`src/rtl/frame_monitor.sv`:
```
// frame_monitor: receive-side checker for the sof/pri/eof framing pattern.
//
// Registers the three strobes once, walks each frame through
// IDLE -> SOF -> GAP -> PULSE -> EOF, measures every segment length and
// issues one verdict per frame (normal end, sof restart or timeout).
//
// Ports:
//   clk         clock
//   reset       synchronous, active-low reset
//   sof/pri/eof framing strobes from the generator
//   frame_done  one-cycle pulse when a verdict is issued
//   frame_ok    last verdict, 1 = no errors
//   pulse_cnt   pri pulses in the last frame (saturates at 255)
//   err         error flags of the last frame:
//               [0] sof width [1] gap [2] pri high [3] pri period
//               [4] pulse count [5] eof width [6] ordering [7] timeout
//   frames_ok   cumulative good frames (FRAME_MON_STATS_EN only, else 0)
//   frames_bad  cumulative bad frames  (FRAME_MON_STATS_EN only, else 0)
//
// Optional feature macro: FRAME_MON_STATS_EN builds the 16-bit saturating
// good/bad frame counters; without it both counter ports are tied to 0.
module frame_monitor #(
  parameter int SOF_LEN    = 4,
  parameter int GAP_MIN    = 48,
  parameter int GAP_MAX    = 54,
  parameter int PRI_HIGH   = 30,
  parameter int PRI_PERIOD = 100,
  parameter int PRI_COUNT  = 50,
  parameter int EOF_LEN    = 13,
  parameter int TOL        = 2,
  parameter int TIMEOUT    = 8000
) (
  input  logic        clk,
  input  logic        reset,
  input  logic        sof,
  input  logic        pri,
  input  logic        eof,
  output logic        frame_done,
  output logic        frame_ok,
  output logic [7:0]  pulse_cnt,
  output logic [7:0]  err,
  output logic [15:0] frames_ok,
  output logic [15:0] frames_bad
);

  typedef enum logic [2:0] {ST_IDLE, ST_SOF, ST_GAP, ST_PULSE, ST_EOF} state_t;

  // Limits widened to 17 bits so they compare directly with run_len/pr_len.
  localparam logic [16:0] SOF_W  = 17'(SOF_LEN);
  localparam logic [16:0] GAP_LO = 17'(GAP_MIN);
  localparam logic [16:0] GAP_HI = 17'(GAP_MAX);
  localparam logic [16:0] HI_LO  = 17'(PRI_HIGH - TOL);
  localparam logic [16:0] HI_HI  = 17'(PRI_HIGH + TOL);
  localparam logic [16:0] PER_LO = 17'(PRI_PERIOD - TOL);
  localparam logic [16:0] PER_HI = 17'(PRI_PERIOD + TOL);
  localparam logic [16:0] EOF_LO = 17'(EOF_LEN - TOL);
  localparam logic [16:0] EOF_HI = 17'(EOF_LEN + TOL);
  localparam logic [15:0] TO_CNT = 16'(TIMEOUT);
  localparam logic [7:0]  N_PRI  = 8'(PRI_COUNT);

  state_t      state;
  logic        sof_q, pri_q, eof_q;
  logic        sof_d, pri_d, eof_d;
  logic [15:0] cnt;      // run counter, cleared on every state change
  logic [15:0] pr_cnt;   // cycles since the last pri rise (1 on the rise)
  logic [7:0]  err_w;
  logic [7:0]  pulse_w;
  logic [7:0]  err_evt;

  logic sof_rise, sof_fall, pri_rise, pri_fall, eof_rise, eof_fall;
  logic active, timeout_hit;
  logic [16:0] run_len;  // length of the segment that started at the last state change
  logic [16:0] pr_len;

  assign sof_rise = sof_q & ~sof_d;
  assign sof_fall = ~sof_q & sof_d;
  assign pri_rise = pri_q & ~pri_d;
  assign pri_fall = ~pri_q & pri_d;
  assign eof_rise = eof_q & ~eof_d;
  assign eof_fall = ~eof_q & eof_d;

  assign active      = (state != ST_IDLE);
  assign timeout_hit = active && (cnt == TO_CNT);

  // The counter is cleared on the edge that detects the segment start, so
  // when the end is detected it holds one less than the pin-level width.
  assign run_len = {1'b0, cnt} + 17'd1;
  assign pr_len  = {1'b0, pr_cnt};

  function automatic logic [15:0] sat16(input logic [15:0] v);
    return (v == 16'hFFFF) ? v : v + 16'd1;
  endfunction

  // Error flags raised by normal-transition events in the current cycle.
  always_comb begin
    err_evt = 8'h00;
    case (state)
      ST_SOF: begin
        err_evt[0] = sof_fall && (run_len != SOF_W);
        err_evt[6] = pri_rise | eof_rise;
      end
      ST_GAP: begin
        err_evt[1] = pri_rise && ((run_len < GAP_LO) || (run_len > GAP_HI));
      end
      ST_PULSE: begin
        err_evt[2] = pri_fall && ((pr_len < HI_LO) || (pr_len > HI_HI));
        err_evt[3] = pri_rise && ((pr_len < PER_LO) || (pr_len > PER_HI));
        err_evt[4] = eof_rise && (pulse_w != N_PRI);
      end
      ST_EOF: begin
        err_evt[5] = eof_fall && ((run_len < EOF_LO) || (run_len > EOF_HI));
      end
      default: err_evt = 8'h00;
    endcase
    if (active && pri_q && (sof_q || eof_q)) err_evt[6] = 1'b1;
  end

  always_ff @(posedge clk) begin
    if (!reset) begin
      state      <= ST_IDLE;
      sof_q      <= 1'b0;
      pri_q      <= 1'b0;
      eof_q      <= 1'b0;
      sof_d      <= 1'b0;
      pri_d      <= 1'b0;
      eof_d      <= 1'b0;
      cnt        <= 16'd0;
      pr_cnt     <= 16'd0;
      err_w      <= 8'h00;
      pulse_w    <= 8'd0;
      frame_done <= 1'b0;
      frame_ok   <= 1'b0;
      pulse_cnt  <= 8'd0;
      err        <= 8'h00;
    end else begin
      sof_q      <= sof;
      pri_q      <= pri;
      eof_q      <= eof;
      sof_d      <= sof_q;
      pri_d      <= pri_q;
      eof_d      <= eof_q;
      frame_done <= 1'b0;
      pr_cnt     <= pri_rise ? 16'd1 : sat16(pr_cnt);

      if (active && sof_rise) begin
        // Restart: close the aborted frame and begin a fresh one this cycle.
        frame_done <= 1'b1;
        frame_ok   <= 1'b0;
        err        <= err_w | 8'h40;
        pulse_cnt  <= pulse_w;
        state      <= ST_SOF;
        cnt        <= 16'd0;
        err_w      <= 8'h00;
        pulse_w    <= 8'd0;
      end else if (timeout_hit) begin
        frame_done <= 1'b1;
        frame_ok   <= 1'b0;
        err        <= err_w | 8'h80;
        pulse_cnt  <= pulse_w;
        state      <= ST_IDLE;
        cnt        <= 16'd0;
      end else begin
        err_w <= err_w | err_evt;
        cnt   <= sat16(cnt);
        case (state)
          ST_IDLE: begin
            if (sof_rise) begin
              state   <= ST_SOF;
              cnt     <= 16'd0;
              err_w   <= 8'h00;
              pulse_w <= 8'd0;
            end
          end
          ST_SOF: begin
            if (sof_fall) begin
              state <= ST_GAP;
              cnt   <= 16'd0;
            end
          end
          ST_GAP: begin
            if (pri_rise) begin
              state   <= ST_PULSE;
              cnt     <= 16'd0;
              pulse_w <= 8'd1;
            end else if (eof_rise) begin
              state <= ST_EOF;
              cnt   <= 16'd0;
            end
          end
          ST_PULSE: begin
            if (pri_rise && (pulse_w != 8'hFF)) pulse_w <= pulse_w + 8'd1;
            if (eof_rise) begin
              state <= ST_EOF;
              cnt   <= 16'd0;
            end
          end
          ST_EOF: begin
            if (eof_fall) begin
              frame_done <= 1'b1;
              frame_ok   <= ((err_w | err_evt) == 8'h00);
              err        <= err_w | err_evt;
              pulse_cnt  <= pulse_w;
              state      <= ST_IDLE;
              cnt        <= 16'd0;
            end
          end
          default: state <= ST_IDLE;
        endcase
      end
    end
  end

`ifdef FRAME_MON_STATS_EN
  // Counters follow the registered verdict, so they update one cycle
  // after frame_done.
  always_ff @(posedge clk) begin
    if (!reset) begin
      frames_ok  <= 16'd0;
      frames_bad <= 16'd0;
    end else if (frame_done) begin
      if (frame_ok) begin
        if (frames_ok != 16'hFFFF) frames_ok <= frames_ok + 16'd1;
      end else begin
        if (frames_bad != 16'hFFFF) frames_bad <= frames_bad + 16'd1;
      end
    end
  end
`else
  assign frames_ok  = 16'd0;
  assign frames_bad = 16'd0;
`endif

endmodule

```
`config.mk`:
```
export PLATFORM = ihp-sg13g2
export DESIGN_NAME = frame_monitor
export DESIGN_NICKNAME = d
export VERILOG_FILES = /design/src/rtl/frame_monitor.sv
export SDC_FILE = /design/constraint.sdc
export NUM_CORES = 1
export LEC_CHECK = 0
export ABC_AREA = 1
export BUFFER_PORTS_ARGS = -buffer_cell sg13g2_buf_2
export CORE_ASPECT_RATIO = 1.5
export CORE_MARGIN = 20
export CORE_UTILIZATION = 52
export CTS_CLUSTER_SIZE = 5
export DETAILED_ROUTE_END_ITERATION = 12
export GPL_TIMING_DRIVEN = 1
export PLACE_DENSITY = 0.88
export SLEW_MARGIN = 5
export SYNTH_ARGS = -nofsm -noshare
export SYNTH_HDL_FRONTEND = slang
export SYNTH_SLANG_ARGS = --single-unit
```
`constraint.sdc`:
```
create_clock -name clk -period 1.6 [get_ports clk]
set_clock_uncertainty 0.05 [all_clocks]
set_input_delay 0.08 -clock clk [delete_from_list [all_inputs] [get_ports clk]]
set_output_delay 0.08 -clock clk [all_outputs]
set_load 0.1 [all_outputs]
```
[Word-level counts from Yosys, hierarchy flattened]
Index checks and enable logic that the tools add are counted.
Cells by class
  mux-type cells: 41
  equal/unequal tests: 19
  order comparisons: 8
  $mul: 0
  bitwise gates (word level): 16
  add/subtract/negate cells: 4
  shift operators: 0
  div/mod/pow operators: 0
  reduce and logical (&&, ||, !) cells: 30
Operators by type and width (number)
  8-bit two-way mux: 13
  16-bit two-way mux: 6
  16-bit case mux with 5 select lines: 1
  16-bit by 1-bit adder with 16-bit output, second input constant: 2
  16-bit equality test, second input constant: 2
  8-bit case mux with 3 select lines: 1
  3-bit two-way mux: 6
  16-bit by 1-bit adder with 17-bit output, second input constant: 1
  17-bit by 4-bit greater-than comparator with 1-bit output, second input constant: 1
  17-bit by 6-bit greater-than comparator with 1-bit output, second input constant: 1
  17-bit by 4-bit < comparator with 1-bit output, second input constant: 1
  17-bit by 6-bit < comparator with 1-bit output, second input constant: 1
  17-bit by 3-bit != test with 1-bit output, second input constant: 1
  16-bit by 13-bit equality test with 1-bit output, second input constant: 1
  16-bit by 6-bit greater-than comparator with 1-bit output, second input constant: 1
  16-bit by 7-bit greater-than comparator with 1-bit output, second input constant: 1
  16-bit by 5-bit < comparator with 1-bit output, second input constant: 1
  16-bit by 7-bit < comparator with 1-bit output, second input constant: 1
  3-bit case mux with 5 select lines: 1
  1-bit two-way mux: 13
  2-bit != test, second input constant: 6
  4-bit != test, second input constant: 3
  3-bit nonzero test: 4
  1-bit logical AND: 11
  other kinds (18): 38
Word-level totals
  logic and storage cells: 135
  bits in latches: 0
  output and inout bits: 50
  input port bits: 5
  bits in writable memories: 0
  flip-flop bits (word level): 75
  memory bits (read-only): 0
  memories kept: 0

[Logic depth before layout (Yosys ltp)]
Gate-level depths: netlist of run 1.
  word-level depth: 10
  depth in mapped cells: 18
  mapped depth without buffers: 18

[Worst setup path after synthesis of run 1]
OpenSTA, ideal clock, no wires.
  path type: register to register
  start point: register cnt[0]
  end point: register frame_ok
  period minus slack after synthesis: 1682 ps
  path slack: -82 ps
  stages on the path, launching flop included: 14
  data required time: 1426 ps
  arrival: 1508 ps
  buffers on the path: 1
  cell sequence: dfrbpq_1 > nand3_1 > nor3_2 > nand4_1 > nor3_2 > nand4_1 > buf_4 > nand2_2 > nand3_1 > nor3_2 > nor2_2 > nor3_2 > nand3_1 > a21oi_1
On the way
  cells in the longest elaborated chain, start to end: 7
  elaborated cells on any way between the ends: 19
RTL lines
  start, declared: line 64  | logic [15:0] cnt;
  start signal, assigned: line 164  | cnt <= sat16(cnt);
  16-bit by 1-bit adder with 17-bit output: line 87  | assign run_len = {1'b0, cnt} + 17'd1;
  17-bit by 6-bit < comparator with 1-bit output, or another cell as far along: line 103  | err_evt[1] = pri_rise && ((run_len < GAP_LO) || (run_len > GAP_HI));
  1-bit logical OR (on tied branches): line 103, 111
  1-bit logical AND (on tied branches): line 103, 111
  1-bit two-way mux: line 97  | case (state)
  8-bit by 7-bit OR with 8-bit output: line 200  | frame_ok <= ((err_w | err_evt) == 8'h00);
  8-bit logical NOT: line 200
  end signal, assigned: line 200
  end, declared: line 39  | output logic frame_ok,
Several ways; a longest one is shown, not always the timed one.
A chain may end at the register's enable or synchronous reset.

[Final worst setup path of run 1]
  start point: register cnt[3]
  end point: register frame_ok
Same word-level chain as after synthesis.

==> results of run 1 <==
==> kinds of logic after synthesis <==
kind of cell | after synthesis | synth area share [%]
AND/OR/NAND/NOR | 204 | 24.9
flip-flops | 74 | 49.7
AO/OA/AOI/OAI | 100 | 12.5
XOR/XNOR | 8 | 1.59
other | 2 | 0.199
buffers and inverters | 127 | 11.1
==> path summary, 6_finish.rpt <==
kind	from	endpoint	slack, ns	depth (start not counted)
worst max-delay path	cnt[3]	frame_ok	-0.58	17
worst min-delay path	eof_q	eof_d	0.25	2
worst max register to register	cnt[3]	frame_ok	-0.58	17
worst min register to register	eof_q	eof_d	0.25	2
==> registers in the layout, indices dropped and copies added, names as in the netlist, 3 cells and up <==
register / count
cnt: 16
err: 8
err_w: 7
pr_cnt: 16
pulse_cnt: 8
pulse_w: 8
state: 3
==> what timing repair did <==
item / in CTS / in global routing
gates cloned: 0 / 0
gates resized for setup: 34 / 75
setup endpoints to repair: 41 / 57
setup buffers: 35 / 31
hold buffers: 5 / 0
pin swaps: 14 / 37
hold endpoints to repair: 7 / 0
==> critical path, cell delays in order (launching register included) <==
cell and delay, ns:
dfrbpq_1 0.21, inv_2 0.07, nor3_2 0.14, nand4_1 0.14
buf_4 0.13, nor2_2 0.08, nand3_1 0.15, nand2_1 0.08
nand2_1 0.08, nor2_2 0.12, nand3_1 0.18, nor2b_2 0.10
nor2b_2 0.06, nor2b_2 0.07, nand2_2 0.07, nand2_2 0.06
nand3_1 0.16, a21oi_2 0.12
==> stage by stage <==
step / util (%) / setup WS (ns) / instances / hold WS (ns) / power (mW)
floorplan: - / -0.0587 / 619 / 0.113 / 3.52
global placement: 62.8 / -0.0682 / 663 / 0.181 / 3.75
detailed placement: 62.8 / -0.183 / 663 / 0.184 / 3.78
CTS: 72.7 / -0.203 / 734 / 0.244 / 6.07
global route: 76.3 / -0.648 / 750 / 0.266 / 6.56
finish: 76.3 / -0.585 / 750 / 0.246 / 6.40
==> area by class of cell <==
type / instances / share of cell area, %
clock buffer: 26 / 7.91
clock inverter: 6 / 0.317
inverter: 84 / 4.81
multi-input combinational: 312 / 30.6
sequential: 74 / 35.3
tie: 106 / 7.47
timing repair buffer: 142 / 13.6
==> cell usage after synthesis, types with 2 or more instances <==
library cell  number  area (um^2)
dfrbpq_1          74         3630
nor2b_2            5         63.5
inv_1             81          441
and3_1             4         50.8
nand2_2            6         65.3
o21ai_1           36          327
nand3_1           22          200
inv_2              3         21.8
xnor2_1            6         87.1
buf_1             36          261
nor3_1            25          227
a21o_1             2         25.4
nor2_1            48          348
xor2_1             2         29.0
nor4_1             7         76.2
nand2b_1           3         27.2
and2_1             3         27.2
nand4_1            8         87.1
nor2b_1            8         72.6
a21oi_1           61          553
buf_4              4         58.1
nor2_2             8         87.1
nand2_1           49          356
buf_2              3         27.2
nor3_2             6         98.0
==> per-layer routing <==
layer / GRT usage (%) / vias up
Metal1: - / 2051
Metal2: 28.0 / 2275
Metal3: 11.8 / 560
Metal4: 1.50 / 13
Metal5: 0 / -
==> power groups by stage <==
stage / registers, mW / clock network, mW / logic [mW]
after CTS: 2.76 / 2.24 / 1.07
after global placement: 2.77 / 0 / 0.976
final: 2.78 / 2.27 / 1.35
after detailed placement: 2.78 / 0 / 1.01
after floorplan: 2.94 / 0 / 0.580
after global routing: 2.79 / 2.35 / 1.42
==> metrics, run 1 <==
highest layer used for signal routing Metal5; number of antenna violations at the first check in global routing 0; amount of wire on Metal3 after detailed routing 7680 um; post-route design area 0.0103 mm^2; layout cell share with drive strength beyond 1 23.9%; shortest clock period the worst path allows after layout 2.18 ns; violations in the final reports fanout limit, setup timing; CP Capture Type flip-flop; num tapcells 0; data required time of the critical path 1.72 ns; first-pass iteration count of the detailed router 5; Diodes inserted 0; GRT Total Usage 9.85%; status finished with violations; number of filler cells placed in the layout 463; vias 4899; worst-case setup margin in the final layout -0.585 ns; TritonCTS clock tree built; Metal4 wire length 4640 um; Gate power share 21.0%; Seq cells post-synth 74; number of max-slew violations in the final report 0; effective utilization at floorplan 54.1%; post-synthesis cell count 515; mean cell area of the mapped netlist 14.2 um^2; number of buffers added by the clock tree synthesis step 17; internal portion of total power 4.65 mW; clock-pin slew of the registers on the worst-case setup and hold paths 0.03 ns; final HPWL from detailed placement 11000 um; number of nets with antenna violations after detailed routing 0; H-tree levels 4; switching share of power 27.4%; root buffer cell buf_8; Rel. slew slack 84.3%; area added between synthesis and finish 41.0%; post-DR vias/cell 6.53; number of max-fanout violations in the final report 1; type of the worst setup path reg -> reg; most frequent cells in the layout 92 x buf_1, 75 x inv_1, 74 x tiehi; detail-routed net length per standard cell 31.0 um; largest voltage drop on the vdd net 6040 uV; share of synthesized area occupied by flip-flops and latches 49.7%; Post-synth top flop dfrbpq_1; share of total power in sequential cells 43.4%; multi-input combinational cell area 0.00315 mm^2; accumulated negative setup slack -8.50 ns; post-synth design cell area 0.00730 mm^2; power spent charging and discharging nets 1.76 mW; count of input and output buffers 22; maximum clock path buffer count 2; vertical die dimension 185 um; max-cap check violation count 0; yosys warns 1; worst-margin pin slew 0.393 ns; Iter 0 DRT Violations 718; final-stage net count 742; clock share of power 35.5%; DIE WIDTH 137 um; data arrival time at the worst-slack endpoint 2.30 ns; total detailed-routing wirelength 23300 um; final count of hold timing violations 0; pin count of the biggest net entering global routing 17; number of endpoints failing setup at the final stage 56; maximum achievable frequency 0.458 GHz; top fanout value on the critical path 4; placed cell areas 0.00848 mm^2; class of the tightest hold or removal check reg -> reg; count of different cell masters after synthesis 30; commonest non-fill, non-tap cell in the layout buf_1; footprint of the flip-flops and latches 0.00363 mm^2; floorplan row count 37; Worst-Skew Late Latency 0.30 ns; wire length of the first global-routing pass 27500 um; area of the die 0.0253 mm^2; number of clock sinks 74; RSZ-0062 raised after global routing true; Static Leak 298 nW; IO Count 55; DRC errors left 0; total routed wire length on the Metal2 layer 10900 um; core outline area 0.0135 mm^2; kind of start point of the critical path flip-flop; power per cell area 622 mW/mm^2; gpl congestion 0.515; number of global-route vias before repair 4044; final period utilization 137%; global route overflow 0
Power figures use the tool's default switching activity.
==> run 2, diff against run 1 <==
--- a/config.mk
+++ b/config.mk
@@ -14,6 +14,7 @@
 export DETAILED_ROUTE_END_ITERATION = 12
 export GPL_TIMING_DRIVEN = 1
 export PLACE_DENSITY = 0.88
+export RECOVER_POWER = 100
 export SLEW_MARGIN = 5
 export SYNTH_ARGS = -nofsm -noshare
 export SYNTH_HDL_FRONTEND = slang
==> metrics, run 2 (same netlist as run 1, synthesis figures left out) <==
cell chain of the critical path nand3_1 > nor3_2 > nand4_1 > buf_2 > nor3_2 > nand4_1 > buf_2 > nand2_2 > nand3_1 > nor2b_2 > nor2b_2 > nor2b_2 > nand2_2 > nand2_2 > nand3_1 > a21oi_2 (was inv_2 > nor3_2 > nand4_1 > buf_4 > nor2_2 > nand3_1 > nand2_1 > nand2_1 > nor2_2 > nand3_1 > nor2b_2 > nor2b_2 > nor2b_2 > nand2_2 > nand2_2 > nand3_1 > a21oi_2); number of max-fanout violations in the final report 1 (unchanged); number of nets with antenna violations after detailed routing 0 (unchanged); Worst path max stage delay 0.20 ns (was 0.21 ns); maximum achievable frequency 0.468 GHz (was 0.458 GHz); kind of start point of the critical path flip-flop (unchanged); DIE WIDTH 137 um (unchanged); global route overflow 0 (unchanged); data arrival time at the worst-slack endpoint 2.25 ns (was 2.30 ns); detail-routed net length per standard cell 31.0 um (about the same); hold_sp eof_q (unchanged); wire length of the first global-routing pass 27500 um (unchanged); final HPWL from detailed placement 11000 um (unchanged); hold path depth 2 (unchanged); H-tree levels 4 (unchanged); number of global-route vias before repair 4044 (unchanged); share of the core filled with cells 76.0% (was 76.3%); total detailed-routing wirelength 23300 um (about the same); layout cell share with drive strength beyond 1 21.3% (was 23.9%); DRC errors left 0 (unchanged); most frequent cells in the layout 111 x buf_1, 75 x inv_1, 74 x tiehi (was 92 x buf_1, 75 x inv_1, 74 x tiehi); final period utilization 134% (was 137%); worst-margin pin slew 0.444 ns (was 0.393 ns); violations in the final reports fanout limit, setup timing (unchanged); core outline area 0.0135 mm^2 (unchanged); Static Leak 297 nW (was 298 nW); type of the worst setup path reg -> reg (unchanged); registers with the most flip-flops cnt (16), pr_cnt (16) (unchanged); class of the tightest hold or removal check reg -> reg (unchanged); shortest clock period the worst path allows after layout 2.14 ns (was 2.18 ns); area of the die 0.0253 mm^2 (unchanged); number of buffers added by the clock tree synthesis step 17 (unchanged); multi-input combinational cell area 0.00315 mm^2 (unchanged); Iter 0 DRT Violations 677 (was 718); max-cap check violation count 0 (unchanged); IO Count 55 (unchanged); GRT Total Usage 9.85% (unchanged); power per cell area 622 mW/mm^2 (about the same); number of max-slew violations in the final report 0 (unchanged); count of input and output buffers 22 (unchanged); status finished with violations (unchanged); accumulated negative setup slack -8.30 ns (was -8.50 ns); worst setup slack after placement -0.183 ns (unchanged); Top Family by Delay on Critical Path simple AND/OR/NAND/NOR gates (unchanged); vias 4898 (was 4899); worst-case setup margin in the final layout -0.536 ns (was -0.585 ns); slowest CP cell dfrbpq_2 (was dfrbpq_1); floorplan row count 37 (unchanged); endpoint of the worst-slack reg-to-reg timing path frame_ok (unchanged); commonest non-fill, non-tap cell in the layout buf_1 (unchanged); number of filler cells placed in the layout 479 (was 463); post-DR vias/cell 6.53 (about the same); logic depth of the worst register-to-register path 16 (was 17); num tapcells 0 (unchanged); vertical die dimension 185 um (unchanged); root buffer cell buf_8 (unchanged); Worst Hold Endpoint eof_d (unchanged); number of antenna violations at the first check in global routing 0 (unchanged); top fanout value on the critical path 3 (was 4); maximum clock path buffer count 2 (unchanged); Worst-Skew Late Latency 0.30 ns (about the same); Rel. slew slack 82.3% (was 84.3%); largest voltage drop on the vdd net 6390 uV (was 6040 uV); final count of hold timing violations 0 (unchanged); pin count of the biggest net entering global routing 17 (unchanged); area added between synthesis and finish 40.5% (was 41.0%); first-pass iteration count of the detailed router 5 (unchanged); r2r startpoint cnt[0] (was cnt[3]); number of endpoints failing setup at the final stage 56 (unchanged); final-stage net count 742 (unchanged); RSZ-0062 raised after global routing true (unchanged); TritonCTS clock tree built (unchanged); worst path bufs/invs 2 (unchanged); clock-pin slew of the registers on the worst-case setup and hold paths 0.03 ns (about the same); gpl congestion 0.515 (unchanged); CP Capture Type flip-flop (unchanged); number of clock sinks 74 (unchanged); Diodes inserted 0 (unchanged); setup slack, reg-to-reg -0.54 ns (was -0.58 ns); effective utilization at floorplan 54.1% (unchanged); data required time of the critical path 1.72 ns (about the same); footprint of the flip-flops and latches 0.00363 mm^2 (unchanged)
==> run 2: cell types whose count changed in the layout (fill, tap and decap cells not counted) <==
cell	delta
buf_2	-19
buf_1	+19
==> run 2: repair_timing <==
item	in CTS	in global routing
pin swaps	14	37
setup buffers	35	31
setup endpoints to repair	41	57
hold buffers	5	0
gates resized for setup	34	75
endpoints found under the hold margin	7	0
gates cloned	0	0
==> run 2: report_power, final <==
group | switching, mW | total, mW | internal, mW
clock network | 0.698 | 2.27 | 1.57
registers | 0.0786 | 2.78 | 2.70
logic | 0.974 | 1.34 | 0.364
==> run 2: worst reg2reg max path: stages (launching register included) <==
cell and delay, ns:
dfrbpq_2 0.20, nand3_1 0.14, nor3_2 0.12, nand4_1 0.14, buf_2 0.12, nor3_2 0.12
nand4_1 0.16, buf_2 0.14, nand2_2 0.06, nand3_1 0.15, nor2b_2 0.10, nor2b_2 0.06
nor2b_2 0.07, nand2_2 0.08, nand2_2 0.06, nand3_1 0.13, a21oi_2 0.11
==> run 2: worst max path at each step <==
stage          slack (ns)    from  depth (start not counted)        to
2_1_floorplan       -0.06  cnt[1]                         13  frame_ok
3_3_place_gp        -0.07  cnt[2]                         13  frame_ok
3_5_place_dp        -0.18  cnt[2]                         13  frame_ok
4_1_cts             -0.20  cnt[1]                         18    err[1]
5_1_grt             -0.65  cnt[0]                         16  frame_ok
6_report            -0.54  cnt[0]                         16  frame_ok
==> run 2: stage by stage <==
stage,total power [mW],instance area [um^2],hold WS [ns],instances
finish,6.39,10300,0.246,750
global route,6.55,10300,0.266,750
CTS,6.07,9810,0.244,734
detailed placement,3.78,8480,0.184,663
global placement,3.75,8480,0.181,663
floorplan,3.52,8070,0.113,619
==> run 2: area by class of cell <==
type / instances / share of cell area [%]
multi-input cells: 312 / 30.7
flip-flops and latches: 74 / 35.4
repair buffers: 142 / 13.3
clock inverters: 6 / 0.318
tie cells: 106 / 7.50
clock buffers: 26 / 7.94
inverters: 84 / 4.83
==> run 2: routing by layer <==
metal	part of all wire, %	routed length (um)	global-route usage [%]	vias to the layer above
Metal1	-	-	-	2055
Metal3	33	7680	11.8	550
Metal5	0.25	57	0	-
Metal4	19	4500	1.50	7
Metal2	47	11000	28.0	2286
==> run 3, diff against run 2 <==
--- a/config.mk
+++ b/config.mk
@@ -14,7 +14,7 @@
 export DETAILED_ROUTE_END_ITERATION = 12
 export GPL_TIMING_DRIVEN = 1
 export PLACE_DENSITY = 0.88
-export RECOVER_POWER = 100
+export RECOVER_POWER = 25
 export SLEW_MARGIN = 5
 export SYNTH_ARGS = -nofsm -noshare
 export SYNTH_HDL_FRONTEND = slang
==> metrics, run 3 (same netlist as run 1, synthesis figures left out) <==
violations in the final reports fanout limit, setup timing (unchanged); final-stage net count 742 (unchanged); pin count of the biggest net entering global routing 17 (unchanged); number of buffers added by the clock tree synthesis step 17 (unchanged); GRT Total Usage 9.85% (unchanged); top fanout value on the critical path 4 (was 3); largest voltage drop on the vdd net 6440 uV (was 6390 uV); type of the worst setup path reg -> reg (unchanged); Metal4 layer usage reported by global route 1.50% (unchanged); total detailed-routing wirelength 23300 um (about the same); share of the core filled with cells 76.2% (was 76.0%); registers with the most flip-flops cnt (16), pr_cnt (16) (unchanged); TritonCTS clock tree built (unchanged); count of input and output buffers 22 (unchanged); kind of start point of the critical path flip-flop (unchanged); commonest non-fill, non-tap cell in the layout buf_1 (unchanged); worst-case setup margin in the final layout -0.561 ns (was -0.536 ns); first-pass iteration count of the detailed router 5 (unchanged); RSZ-0062 raised after global routing true (unchanged); post-DR vias/cell 6.65 (was 6.53); H-tree levels 4 (unchanged); Worst-Skew Late Latency 0.30 ns (about the same); layout cell share with drive strength beyond 1 22.7% (was 21.3%); worst setup slack after placement -0.183 ns (unchanged); max-cap check violation count 0 (unchanged); most frequent cells in the layout 101 x buf_1, 75 x inv_1, 74 x tiehi (was 111 x buf_1, 75 x inv_1, 74 x tiehi); number of filler cells placed in the layout 469 (was 479); number of global-route vias before repair 4044 (unchanged); data arrival time at the worst-slack endpoint 2.28 ns (was 2.25 ns); final HPWL from detailed placement 11000 um (unchanged); gpl congestion 0.515 (unchanged); num tapcells 0 (unchanged); detail-routed net length per standard cell 31.1 um (was 31.0 um); global route overflow 0 (unchanged); final period utilization 135% (was 134%); data required time of the critical path 1.72 ns (about the same); shortest clock period the worst path allows after layout 2.16 ns (was 2.14 ns); most congested layer reported by global routing Metal2 (unchanged); power per cell area 623 mW/mm^2 (was 622 mW/mm^2); core outline area 0.0135 mm^2 (unchanged); Cells after DPL 663 (unchanged); number of max-slew violations in the final report 0 (unchanged); number of antenna violations at the first check in global routing 0 (unchanged); number of clock sinks 74 (unchanged); routing usage on Metal3 11.8% (unchanged); IO Count 55 (unchanged); grt Metal2 use 28.0% (unchanged); status finished with violations (unchanged); Diodes inserted 0 (unchanged); vertical die dimension 185 um (unchanged); worst-margin pin slew 0.443 ns (was 0.444 ns); number of max-fanout violations in the final report 1 (unchanged); floorplan row count 37 (unchanged); Worst path max stage delay 0.21 ns (was 0.20 ns); CP Capture Type flip-flop (unchanged); Iter 0 DRT Violations 716 (was 677); maximum clock path buffer count 2 (unchanged); Total Power 6.40 mW (was 6.39 mW); Static Leak 298 nW (was 297 nW); effective utilization at floorplan 54.1% (unchanged); class of the tightest hold or removal check reg -> reg (unchanged); slowest CP cell dfrbpq_1 (was dfrbpq_2); maximum achievable frequency 0.463 GHz (was 0.468 GHz); number of endpoints failing setup at the final stage 56 (unchanged); final standard cell count with taps included and fillers excluded 750 (unchanged); wire length of the first global-routing pass 27500 um (unchanged); DIE WIDTH 137 um (unchanged); cell chain of the critical path inv_2 > nor3_2 > nand4_1 > buf_4 > nor2_2 > nand3_1 > nand2_1 > nand2_1 > nor2_2 > nand3_1 > nor2b_2 > nor2b_2 > nor2b_2 > nand2_2 > nand2_2 > nand3_1 > a21oi_2 (was nand3_1 > nor3_2 > nand4_1 > buf_2 > nor3_2 > nand4_1 > buf_2 > nand2_2 > nand3_1 > nor2b_2 > nor2b_2 > nor2b_2 > nand2_2 > nand2_2 > nand3_1 > a21oi_2); vias 4988 (was 4898); root buffer cell buf_8 (unchanged); number of nets with antenna violations after detailed routing 0 (unchanged); clock-pin slew of the registers on the worst-case setup and hold paths 0.03 ns (about the same); area added between synthesis and finish 40.8% (was 40.5%); DRC errors left 0 (unchanged); Rel. slew slack 82.3% (about the same); area of the die 0.0253 mm^2 (unchanged); final count of hold timing violations 0 (unchanged)
## run 3: layout make-up
cell class | instances | area, um^2 | area share [%]
Clock buffer | 26 | 815 | 7.93
Clock inverter | 6 | 32.7 | 0.318
Inverter | 84 | 495 | 4.82
Multi-Input combinational cell | 312 | 3150 | 30.6
Sequential cell | 74 | 3630 | 35.4
Tie cell | 106 | 769 | 7.48
Timing Repair Buffer | 142 | 1390 | 13.5
## run 3: where the power goes
group          switching, mW  internal [mW]
Sequential            0.0793           2.70
Clock                  0.702           1.57
Combinational          0.976          0.370
## run 3: final timing paths
check / start / end / slack (ns) / depth (start not counted)
worst max-delay path: cnt[3] / frame_ok / -0.56 / 17
worst min register to register: eof_q / eof_d / 0.25 / 2
worst max register to register: cnt[3] / frame_ok / -0.56 / 17
worst min-delay path: eof_q / eof_d / 0.25 / 2
## run 3: through the flow
stage / hold slack, ns / instance area, um^2 / TNS (ns)
4_1_cts: 0.244 / 9810 / -1.23
3_3_place_gp: 0.181 / 8480 / -0.192
2_1_floorplan: 0.113 / 8070 / -0.271
6_report: 0.247 / 10300 / -8.37
5_1_grt: 0.266 / 10300 / -12.91
3_5_place_dp: 0.184 / 8480 / -1.08
## run 3: timing repair
action	CTS	global route
gates resized for setup	34	75
endpoints found under the setup margin	41	57
pin swaps	14	37
setup buffers	35	31
hold endpoints to repair	7	0
hold buffers	5	0
## run 3: critical path: cells and delay by family, from the launching register on
| kind | cells | cell delay [ns] |
|---|---|---|
| and+or+nand+nor | 14 | 1.47 |
| buffers and inverters | 2 | 0.19 |
| AOI/OAI and AO/OA | 1 | 0.11 |
| DFF | 1 | 0.21 |
## run 3: layer usage
metal	vias to the layer above	wire length (um)
Metal1	2051	-
Metal4	29	4530
Metal3	581	7660
Metal5	-	125
Metal2	2327	11000
